### src/rtl/fetch_ctrl.sv
// fetch_ctrl: request-side partner of the fetch stage.
// Owns the program counter and issues fetch requests on a credit basis, so
// the in-order instruction buffer can never overflow. Each returned
// instruction/PC pair is buffered and handed to decode through a
// valid/ready handshake. A jump flushes buffered and in-flight work and
// restarts fetch at the (halfword-aligned) jump target.
module fetch_ctrl #(
    parameter logic [15:0] RESET_PC  = 16'h0000,
    parameter int          BUF_DEPTH = 2
) (
    input  logic        clk,
    input  logic        reset,
    output logic        fetch_en,
    output logic [15:0] fetch_addr,
    input  logic        fetch_ready,
    input  logic [15:0] fetch_instr,
    input  logic [15:0] fetch_pc,
    input  logic        jump_valid,
    input  logic [15:0] jump_target,
    output logic        dec_valid,
    output logic [15:0] dec_instr,
    output logic [15:0] dec_pc,
    input  logic        dec_ready,
    output logic        proto_err
);

    localparam int PTR_W = (BUF_DEPTH > 1) ? $clog2(BUF_DEPTH) : 1;
    localparam int OCC_W = $clog2(BUF_DEPTH + 1);

    localparam logic [OCC_W:0]   DEPTH_CREDIT = (OCC_W + 1)'(BUF_DEPTH);
    localparam logic [PTR_W-1:0] LAST_PTR     = PTR_W'(BUF_DEPTH - 1);
    localparam logic [15:0]      RESET_PC_AL  = {RESET_PC[15:1], 1'b0};

    // Architectural state
    logic [15:0]      pc_reg, pc_next;
    logic [OCC_W-1:0] occ_reg, occ_next;
    logic             inflight_reg, inflight_next;
    logic [PTR_W-1:0] rd_ptr_reg, rd_ptr_next;
    logic [PTR_W-1:0] wr_ptr_reg, wr_ptr_next;
    logic             proto_err_reg, proto_err_next;
    // High for the first cycle after reset releases: a response seen then
    // belongs to a request issued before reset and must be ignored.
    logic             resp_mask_reg;

    // Buffer storage (no reset needed: occupancy qualifies every entry)
    logic [15:0] instr_mem [BUF_DEPTH];
    logic [15:0] pc_mem    [BUF_DEPTH];

    // Handshake / credit signals
    logic           pop;
    logic           push;
    logic           proto_hit;
    logic           resp_valid;
    logic [OCC_W:0] demand;
    logic [15:0]    jump_pc;

    function automatic logic [PTR_W-1:0] ptr_inc(input logic [PTR_W-1:0] p);
        return (p == LAST_PTR) ? '0 : p + PTR_W'(1);
    endfunction

    // Decode-side view of the buffer head; suppressed while reset is high
    always_comb begin
        dec_valid = !reset && (occ_reg != '0);
        dec_instr = instr_mem[rd_ptr_reg];
        dec_pc    = pc_mem[rd_ptr_reg];
        pop       = dec_valid && dec_ready;
    end

    // Credit check: issue only if every occupied, in-flight and new slot fits
    always_comb begin
        demand     = {1'b0, occ_reg} + (OCC_W + 1)'(inflight_reg) - (OCC_W + 1)'(pop);
        fetch_en   = !reset && !jump_valid && (demand < DEPTH_CREDIT);
        fetch_addr = pc_reg;
        proto_err  = proto_err_reg;
        jump_pc    = jump_target & 16'hFFFE;
        resp_valid = fetch_ready && !jump_valid && !resp_mask_reg;
        push       = resp_valid && inflight_reg;
        proto_hit  = resp_valid && !inflight_reg;
    end

    // Next-state logic: a jump overrides issue, capture and retire
    always_comb begin
        pc_next        = pc_reg;
        occ_next       = occ_reg;
        inflight_next  = fetch_en;
        rd_ptr_next    = rd_ptr_reg;
        wr_ptr_next    = wr_ptr_reg;
        proto_err_next = proto_err_reg;
        if (jump_valid) begin
            pc_next       = jump_pc;
            occ_next      = '0;
            rd_ptr_next   = wr_ptr_reg;
            inflight_next = 1'b0;
        end else begin
            if (fetch_en) begin
                pc_next = pc_reg + 16'd2;
            end
            if (push) begin
                wr_ptr_next = ptr_inc(wr_ptr_reg);
            end
            if (pop) begin
                rd_ptr_next = ptr_inc(rd_ptr_reg);
            end
            if (push && !pop) begin
                occ_next = occ_reg + OCC_W'(1);
            end else if (pop && !push) begin
                occ_next = occ_reg - OCC_W'(1);
            end
            if (proto_hit) begin
                proto_err_next = 1'b1;
            end
        end
    end

    // State register with synchronous reset
    always_ff @(posedge clk) begin
        if (reset) begin
            pc_reg        <= RESET_PC_AL;
            occ_reg       <= '0;
            inflight_reg  <= 1'b0;
            rd_ptr_reg    <= '0;
            wr_ptr_reg    <= '0;
            proto_err_reg <= 1'b0;
            resp_mask_reg <= 1'b1;
        end else begin
            pc_reg        <= pc_next;
            occ_reg       <= occ_next;
            inflight_reg  <= inflight_next;
            rd_ptr_reg    <= rd_ptr_next;
            wr_ptr_reg    <= wr_ptr_next;
            proto_err_reg <= proto_err_next;
            resp_mask_reg <= 1'b0;
        end
    end

    // Buffer write: capture the returned instruction/PC at the write pointer
    always_ff @(posedge clk) begin
        if (!reset && push) begin
            instr_mem[wr_ptr_reg] <= fetch_instr;
            pc_mem[wr_ptr_reg]    <= fetch_pc;
        end
    end

endmodule
### config.mk
export PLATFORM = ihp-sg13g2
export DESIGN_NAME = fetch_ctrl
export DESIGN_NICKNAME = d
export VERILOG_FILES = /design/src/rtl/fetch_ctrl.sv
export SDC_FILE = /design/constraint.sdc
export NUM_CORES = 1
export LEC_CHECK = 0
export BUFFER_PORTS_ARGS = -buffer_cell sg13g2_buf_1
export CORE_ASPECT_RATIO = 1.2
export CORE_UTILIZATION = 40
export DETAILED_ROUTE_END_ITERATION = 8
export MAX_ROUTING_LAYER = Metal4
export PLACE_DENSITY = 0.65
export RECOVER_POWER = 25
export SYNTH_ARGS = -nofsm -noshare
export SYNTH_HDL_FRONTEND = slang
export SYNTH_SLANG_ARGS = --single-unit
### constraint.sdc
create_clock -name clk -period 3.05 [get_ports clk]
set_input_delay 0.1525 -clock clk [delete_from_list [all_inputs] [get_ports clk]]
set_output_delay 0.1525 -clock clk [all_outputs]
set_load 0.005 [all_outputs]
==> results_dict.tcl, run 1 <==
set metrics [dict create \
    status "finished, violations left" \
    failed_checks "max-fanout violations" \
    postRouteAntennaNets 0 \
    final_cells 531 \
    end_kind "register" \
    grt_antenna_before_repair 0 \
    fin_tns_setup_ns 0 \
    synthDistinctLibCells 28 \
    grt_pass1_vias 3115 \
    wirelength_um 12830 \
    path_class "reg2reg" \
    ir_drop_v 0.003761 \
    synth_ff_type "dfrbpq_1" \
    syn_area_mm2 0.007421 \
    path_buf_inv 2 \
    fin_crit_sh 0.5611 \
    cpLargestDelayFamily "simple AND/OR/NAND/NOR gates" \
    total_power_mw 3.092 \
    synthCells 318 \
    cp_cell_sequence "nand4_1 -> or3_1 -> buf_1 -> buf_1 -> mux2_1" \
    routed_via_density 5.177 \
    final_cell_mix "123 x buf_1, 98 x mux2_1, 87 x dfrbpq_1, 87 x tiehi, 18 x a21oi_1" \
    grt_pass1_wl_um 20390 \
    cp.required_ns 3.22 \
    skew_ns 0.004332 \
    cts.clk_slew.worst_paths_ns 0.03 \
    design.core.area_mm2 0.01826 \
    die_x_um 159.3 \
    cts_tree "done" \
    cp_slowest_cell "or3_1" \
    gp_congestion 0.6815 \
    critPathMaxFanout 8 \
    drc 0 \
    grt_max_degree 17 \
    syn_avg_cell_area_um2 23.34 \
    postCtsSetupBuffers 0 \
    rsz0062_at_grt "false" \
    die-area_mm2 0.02935 \
    cap_viol_max_count 0 \
    cts-root-buf "buf_8" \
    antenna_cells 0 \
    timing.fmax_mhz 584.4 \
    cts_resized 0 \
    critPathArrivalTime_ns 1.89 \
    slew_headroom 0.8517 \
    start_util 0.4065 \
    insertion_delay_ns 0.29 \
    first_pass_iters 4 \
    cp_common_cell "buf_1" \
    period_minus_slack_ns 1.711 \
    tap_cells 0 \
    row_count 39 \
    cpPeakStageDelay_ns 0.36 \
    ctsHoldBuffers 0 \
    cts_buffer_depth 2 \
    final_common_cell "buf_1" \
    io_buffers 101 \
    layout-drive-gt1-share 0.03955 \
    wl_per_cell_um 24.17 \
    cts_buffers 17 \
    tightestPinTransition_ns 0.3719 \
    dpl.hpwl_um 10020 \
    dieHeight_um 184.2 \
    grt_use_total 0.08707 \
    first_iter_violations 95 \
    cp-start-kind "register" \
    drv_fanout 1 \
    synth-seq-cells 87 \
    areaGrowthSynthToFinish_pct 27.51 \
    cts_sinks 87 \
    layout.nets 577 \
    yosysWarnings 1 \
    drv_slew 0 \
    power_leakage_nw 601.5 \
    htree_levels 4 \
    dp.cells 505 \
    io_pins 104 \
    grt.overflow.total 0 \
    yosysSeqAreaShare 0.5743 \
    worstHoldPathType "in2reg" \
    vias 2749 \
    finalHoldViolCount 0 \
    setup_violations 0 \
    power_density_mw_per_mm2 326.8 \
]
-- final cells by class --
type | count | area [um2]
repair buffers | 123 | 892.7
fillers | 1025 | 8794
clock buffers | 17 | 749.3
flip-flops and latches | 87 | 4262
tie cells | 88 | 638.7
clock inverters | 9 | 48.99
inverters | 9 | 52.62
multi-input cells | 198 | 2818
-- cells by family after synthesis --
logic type | share of synthesized area
multiplexers | 0.2396
flip-flops | 0.5743
AND/OR/NAND/NOR | 0.06528
XOR/XNOR | 0.03325
AO/OA/AOI/OAI | 0.04156
other | 0.001956
buffers and inverters | 0.04401
-- stage by stage --
stage               setup slack (ns)  hold WS (ns)    util  cell area, um2
finish                         1.339       0.02610  0.5183            9462
global route                   1.170       0.02292  0.5183            9462
CTS                            1.312       0.02384  0.5183            9462
detailed placement             1.250        0.2904  0.4746            8664
global placement               1.285        0.2853  0.4746            8664
floorplan                      2.007        0.1847       -            8045
-- report_power, final --
| group | switching [mW] | internal [mW] |
|---|---|---|
| registers | 0.0376 | 1.68 |
| clock network | 0.358 | 0.793 |
| logic | 0.0926 | 0.129 |
-- worst register-to-register path, stage delays in order (launching register included) --
cell and delay [ns]:
dfrbpq_1 0.20, nand4_1 0.35, or3_1 0.36, buf_1 0.25, buf_1 0.25, mux2_1 0.18
-- cell usage after synthesis (2+ instances only) --
master | n | area share
mux2_1 | 98 | 0.24
dfrbpq_1 | 87 | 0.57
a21oi_1 | 18 | 0.022
o21ai_1 | 16 | 0.020
xor2_1 | 13 | 0.025
buf_1 | 11 | 0.011
nand4_1 | 9 | 0.013
inv_1 | 7 | 0.0051
nand3_1 | 7 | 0.0086
nor2_1 | 7 | 0.0068
and2_1 | 5 | 0.0061
buf_8 | 5 | 0.016
nand2_1 | 5 | 0.0049
buf_4 | 4 | 0.0078
xnor2_1 | 4 | 0.0078
and4_1 | 3 | 0.0059
nor3_1 | 3 | 0.0037
buf_2 | 2 | 0.0024
inv_2 | 2 | 0.0020
nand2b_1 | 2 | 0.0024
nor2b_1 | 2 | 0.0024
nor3_2 | 2 | 0.0044
-- layer usage --
layer   vias to the layer above  wire [um]  global-route usage
Metal2                     1206       6808              0.1579
Metal3                       19       5932             0.09918
Metal5                        -          0                   -
Metal1                     1524          -                   -
Metal4                        0         93                   0
-- worst paths after layout --
path | start | end | slack, ns | depth (start not counted)
min reg2reg | proto_err | proto_err | 0.29 | 2
max reg2reg | inflight_reg | instr_mem[1][3] | 1.34 | 5
min | reset | resp_mask_reg | 0.03 | 1
max | inflight_reg | instr_mem[1][3] | 1.34 | 5
(Power assumes the default switching activity.)
==> run 2, diff against run 1 <==
Settings changed: ABC_AREA from default to 1.
Clock period 3.05 ns to 1.7 ns, I/O delays scaled along.
==> run 2 against run 1 <==
Compared with the run above: the run still ends with max-fanout violations unresolved; global-route usage grew 0.77 points; sequential cell count unchanged; wire length rose by 9.8%; sequential power rose by 78%; count of clock-buffer cells in the layout is the same; synthesized cell count grew 35%; cell count rose by 29%; largest power group unchanged; first-iteration DRC count increased by 62%; worst setup slack worse by 1.2 ns; clock skew increased by 0.012 ns; clock power rose by 79%; critical path depth grew 4.
==> results_dict.tcl, run 2 <==
set metrics [dict create \
    areaGrowthSynthToFinish_pct 37.90 \
    cts_buffers 17 \
    synth_common_cells "87 x dfrbpq_1, 78 x nand2_1, 69 x o21ai_1, 52 x inv_1, 32 x mux2_1" \
    design.core.area_mm2 0.01819 \
    cts.clk_slew.worst_paths_ns 0.03 \
    syn_area_mm2 0.007383 \
    critPathArrivalTime_ns 1.44 \
    final_cell_area_mm2 0.01018 \
    syn_avg_cell_area_um2 17.21 \
    path_buf_inv 3 \
    cts_buffer_depth 2 \
    layout.nets 732 \
    insertion_delay_ns 0.30 \
    rsz0062_at_grt "false" \
    worstHoldStart "jump_target[14]" \
    power_leakage_nw 565.1 \
    ir_drop_v 0.006592 \
    io_pins 104 \
    dieHeight_um 183.8 \
    n_fill_cell 986 \
    cp.required_ns 1.62 \
    die-area_mm2 0.02923 \
    gp_congestion 0.6709 \
    power_density_mw_per_mm2 549.4 \
    cp_common_cell "buf_1" \
    vias 3444 \
    die_x_um 159.0 \
    cp-start-kind "register" \
    cts_sinks 87 \
    cp_cell_sequence "nor2_1 -> nor2_2 -> nand2_2 -> o21ai_1 -> nand2_1 -> nor2b_1 -> buf_1 -> buf_2 -> buf_1" \
    grt.overflow.total 0 \
    grt_use_total 0.09473 \
    yosysTopAreaCellShare 0.5773 \
    grt_antenna_before_repair 0 \
    wl_per_cell_um 20.54 \
    dpl.hpwl_um 10880 \
    drv_slew 0 \
    tap_cells 0 \
    final_cell_mix "127 x buf_1, 87 x dfrbpq_1, 87 x tiehi" \
    cpPeakStageDelay_ns 0.22 \
    grt_pass1_vias 3790 \
    period_minus_slack_ns 1.527 \
    grt_pass1_wl_um 23070 \
    routed_via_density 5.020 \
    setup_violations 0 \
    tightestPinTransition_ns 0.2532 \
    worstHoldPathType "in2reg" \
    synthCells 429 \
    io_buffers 101 \
    first_pass_iters 4 \
    antenna_cells 0 \
    row_count 39 \
    placed_area_mm2 0.008818 \
    wirelength_um 14090 \
    critPathMaxFanout 7 \
    path_class "reg2out" \
    htree_levels 4 \
    yosysWarnings 1 \
    end_kind "output port" \
    cts_tree "done" \
    whs_path_depth 3 \
    reg2reg_depth 10 \
    hold_path_end "fetch_addr[14]" \
    synthDistinctLibCells 26 \
    first_iter_violations 154 \
    reg2reg_from "fetch_addr[2]" \
    skew_ns 0.01628 \
    yosysSeqAreaShare 0.5773 \
    drc 0 \
    synth_largest_area_cell "dfrbpq_1" \
    cap_viol_max_count 0 \
    layout-drive-gt1-share 0.04956 \
    start_util 0.4060 \
    rr_endpoint "fetch_addr[15]" \
    synth-seq-cells 87 \
    cts-root-buf "buf_8" \
    final_common_cell "buf_1" \
    failed_checks "max-fanout violations" \
    total_power_mw 5.593 \
    timing.fmax_mhz 654.8 \
    grt_max_degree 17 \
    synth_most_common_cell "dfrbpq_1" \
    cpLargestDelayFamily "simple AND/OR/NAND/NOR gates" \
    finalHoldViolCount 0 \
    fin_tns_setup_ns 0 \
    postRouteAntennaNets 0 \
    status "finished, violations left" \
    r2r_slack_ns 0.20 \
    fin_crit_sh 0.8983 \
    drv_fanout 1 \
    synth_top_cells_by_area "dfrbpq_1 58%, o21ai_1 8.5%, mux2_1 7.9%" \
    cp_slowest_cell "dfrbpq_1" \
    synth_ff_type "dfrbpq_1" \
    slew_headroom 0.8990 \
    postCtsSetupBuffers 0 \
]
[run 2: changes by cell type after synthesis, moves of 7 or more]
cell	previous run	this run
a22oi_1	0	12
buf_1	11	22
inv_1	7	52
mux2_1	98	32
nand2_1	5	78
nand4_1	9	2
nor2_1	7	16
o21ai_1	16	69
xor2_1	13	4
[run 2: per-stage QoR]
stage | instances | hold WS, ns | utilization | setup slack (ns)
2_1_floorplan | 515 | 0.1172 | - | 0.3029
3_3_place_gp | 626 | 0.2705 | 0.4849 | 0.2423
3_5_place_dp | 626 | 0.2793 | 0.4849 | 0.1819
4_1_cts | 686 | 0.001977 | 0.5594 | 0.03539
5_1_grt | 686 | 0.03892 | 0.5598 | 0.03262
6_report | 686 | 0.02537 | 0.5598 | 0.1729
[run 2: layout make-up]
cell class              count  area [um2]  area share
clock buffers              17       749.3     0.07361
repair buffers            170        1575      0.1547
inverters                  52       283.0     0.02780
multi-input cells         263        2624      0.2577
tie cells                  88       638.7     0.06273
clock inverters             9       48.99    0.004812
flip-flops and latches     87        4262      0.4186
[run 2: worst max path at each step]
stage	from	depth (start not counted)	slack, ns	end
global route	occ_reg[0]	9	0.03	fetch_en
finish	occ_reg[0]	9	0.17	fetch_en
global placement	fetch_addr[2]	10	0.24	fetch_addr[14]
detailed placement	occ_reg[0]	10	0.18	fetch_addr[11]
floorplan	fetch_addr[2]	10	0.30	fetch_addr[15]
CTS	occ_reg[0]	9	0.04	fetch_en
[run 2: per-layer routing]
layer   track usage  wire, um  part of all wire  vias to the layer above
Metal1            -         -                 -                     1906
Metal2       0.1749      7838              0.56                     1522
Metal3       0.1057      6186              0.44                       16
Metal4            0        68            0.0048                        0
Metal5            -         0                 0                        -
[run 2: repair_timing]
| action | 4_1_cts | 5_1_grt |
|---|---|---|
| hold buffers | 34 | 0 |
| endpoints found under the hold margin | 66 | 0 |
| setup endpoints to repair | 1 | 1 |
| resized for setup | 1 | 2 |
[run 2: report_power, final]
| group | internal [mW] | total (mW) | switching (mW) |
|---|---|---|---|
| clock network | 1.42 | 2.06 | 0.641 |
| registers | 3.01 | 3.07 | 0.0646 |
| logic | 0.241 | 0.453 | 0.212 |
[run 2: worst min-delay path, delay by kind of cell]
kind            cells  cell delay [ns]
buf+inv             1             0.05
compound gates      2             0.14
[run 2: kinds of logic after synthesis]
kind of cell	after synthesis	share of synthesized area
buf+inv	77	0.06636
xor+xnor	6	0.01180
mux	32	0.07865
compound gates	104	0.1336
flops	87	0.5773
simple gates	121	0.1303
other cells	2	0.001966
==> run 3, diff against run 2 <==
Settings changed: CORE_UTILIZATION 40 to 54, PLACE_DENSITY 0.65 to 0.84.
==> run 3 against run 2 <==
Compared with the run above: largest cell class unchanged; the flow still finishes with violations (max-fanout violations); non-clock buffer count rose by 19; highest routed layer unchanged; wire length rose by 9.0%; critical endpoint is now fetch_addr[14]; power fell by 14%; sequential cell count did not move; clock skew fell by 0.013 ns; critical path type is now reg2reg.
==> results_dict.tcl, run 3 (synthesis results as in run 2) <==
set metrics [dict create \
    drv_slew 0 \
    ir_drop_v 0.006697 \
    cts.clk_slew.worst_paths_ns 0.04 \
    drc 0 \
    reg2reg_depth 10 \
    grt_pass1_vias 3744 \
    power_leakage_nw 266.2 \
    critPathArrivalTime_ns 1.77 \
    grt_pass1_wl_um 24260 \
    final_common_cell "buf_1" \
    grtUsagemetal2 0.2557 \
    worstHoldPathType "in2reg" \
    gr-usage-metal3 0.1263 \
    p_sw_uw 811.5 \
    timing.fmax_mhz 639.5 \
    dpl.hpwl_um 10630 \
    placed_area_mm2 0.008820 \
    final_cells 705 \
    cp_slowest_cell "dfrbpq_1" \
    cts_sinks 87 \
    slew_headroom 0.9015 \
    final_cell_mix "130 x buf_1, 87 x dfrbpq_1, 87 x tiehi" \
    worstHoldStart "fetch_ready" \
    htree_levels 4 \
    routed_via_density 5.230 \
    cts_tree "done" \
    row_count 33 \
    first_iter_violations 229 \
    cts-root-buf "buf_4" \
    antenna_cells 0 \
    areaGrowthSynthToFinish_pct 36.82 \
    final_cell_area_mm2 0.01010 \
    io_buffers 101 \
    layout-drive-gt1-share 0.05248 \
    end_kind "register" \
    grt_max_degree 17 \
    worst_slack_ns 0.1364 \
    skew_ns 0.002895 \
    cp.required_ns 1.91 \
    wirelength_um 15360 \
    power.internal_mw 3.990 \
    dieHeight_um 163.1 \
    failed_checks "max-fanout violations" \
    cpLargestDelayFamily "simple AND/OR/NAND/NOR gates" \
    cp-start-kind "register" \
    path_class "reg2reg" \
    first_pass_iters 4 \
    cts_buffers 17 \
    period_minus_slack_ns 1.564 \
    cpPeakStageDelay_ns 0.21 \
    wl_per_cell_um 21.79 \
    cp_common_cell "nor3_2" \
    power_density_mw_per_mm2 475.4 \
    path_buf_inv 1 \
    cts_buffer_depth 2 \
    rr_endpoint "fetch_addr[14]" \
    power_frac_comb 0.102 \
    status "finished, violations left" \
    grt.overflow.total 0 \
    gp_congestion 0.7034 \
    cap_viol_max_count 0 \
    switching_share 0.1690 \
    grt_use_total 0.1282 \
    postRouteAntennaNets 0 \
    setup_violations 0 \
    p_clk_frac 0.258 \
    grt_antenna_before_repair 0 \
    pwr-share-seq 0.640 \
    drv_fanout 1 \
    layout.nets 751 \
    die-area_mm2 0.02312 \
    finalHoldViolCount 0 \
    dp.cells 625 \
    metal4_usage 0.002994 \
    design.core.area_mm2 0.01323 \
    r2r_slack_ns 0.14 \
    die_x_um 141.7 \
    cp_cell_sequence "nand2_2 -> nor3_2 -> nand4_1 -> nor3_2 -> nand3_1 -> nor3_2 -> inv_1 -> nand2b_2 -> nand3_1 -> a21oi_1" \
    insertion_delay_ns 0.33 \
    io_pins 104 \
    tightestPinTransition_ns 0.2469 \
    vias 3687 \
    critPathMaxFanout 4 \
    tap_cells 0 \
    pre_cts_ws_ns 0.1274 \
    whs_path_depth 5 \
    hold_path_end "proto_err" \
    fin_crit_sh 0.9198 \
    grt-busiest-layer "Metal2" \
    reg2reg_from "fetch_addr[1]" \
    start_util 0.5579 \
]
run 3: cell types whose count changed in the layout (fill, tap and decap cells not counted):
| cell | delta |
|---|---|
| buf_4 | +2 |
| nor2b_2 | +1 |
| nor2b_1 | -1 |
| buf_8 | +15 |
| buf_1 | +3 |
| dlygate4sd3_1 | +14 |
| buf_2 | +1 |
| buf_16 | -16 |
run 3: repair_timing:
action / 4_1_cts / 5_1_grt
pin swaps: 0 / 5
resized for setup: 1 / 3
hold buffers: 48 / 0
setup buffers: 0 / 6
hold endpoints to repair: 80 / 0
endpoints found under the setup margin: 1 / 6
run 3: cell type report:
type | instances | area [um2]
flip-flops and latches | 87 | 4262
fillers | 554 | 3132
multi-input cells | 263 | 2627
repair buffers | 189 | 1849
tie cells | 88 | 638.7
clock buffers | 17 | 391.9
inverters | 52 | 283.0
clock inverters | 9 | 48.99
run 3: how the worst max path moves through the flow:
stage	startpoint	depth (start not counted)	end	slack (ns)
3_5_place_dp	occ_reg[0]	10	fetch_addr[9]	0.13
4_1_cts	occ_reg[1]	8	fetch_en	0.06
5_1_grt	fetch_addr[2]	10	fetch_addr[14]	-0.006
2_1_floorplan	fetch_addr[2]	10	fetch_addr[15]	0.30
6_report	fetch_addr[1]	10	fetch_addr[14]	0.14
3_3_place_gp	fetch_addr[1]	10	fetch_addr[14]	0.20
run 3: power by group through the flow:
stage | combinational [mW] | sequential [mW] | clock [mW]
2_1_floorplan | 0.253 | 3.08 | 0
3_3_place_gp | 0.392 | 3.09 | 0
3_5_place_dp | 0.408 | 3.10 | 0
4_1_cts | 0.478 | 3.07 | 1.27
5_1_grt | 0.544 | 3.09 | 1.35
6_report | 0.487 | 3.08 | 1.24
run 3: tightest hold or removal path, stage by stage:
cell and delay, ns:
buf_1 0.05, inv_1 0.03, nor3_1 0.06, a21oi_1 0.07
nor2_1 0.03
run 3: through the flow:
step	hold slack [ns]	power, mW	TNS [ns]	utilization
after floorplan	0.1172	3.334	0	-
after global placement	0.2706	3.484	0	0.6665
after detailed placement	0.2769	3.508	0	0.6665
after CTS	0.01867	4.817	0	0.7594
after global routing	0.02253	4.986	-0.006315	0.7633
final	0.02630	4.802	0	0.7633
run 3: per-layer routing:
layer | vias up | routed length [um]
Metal1 | 1939 | -
Metal2 | 1638 | 8611
Metal3 | 110 | 6119
Metal4 | 0 | 633
Metal5 | - | 0
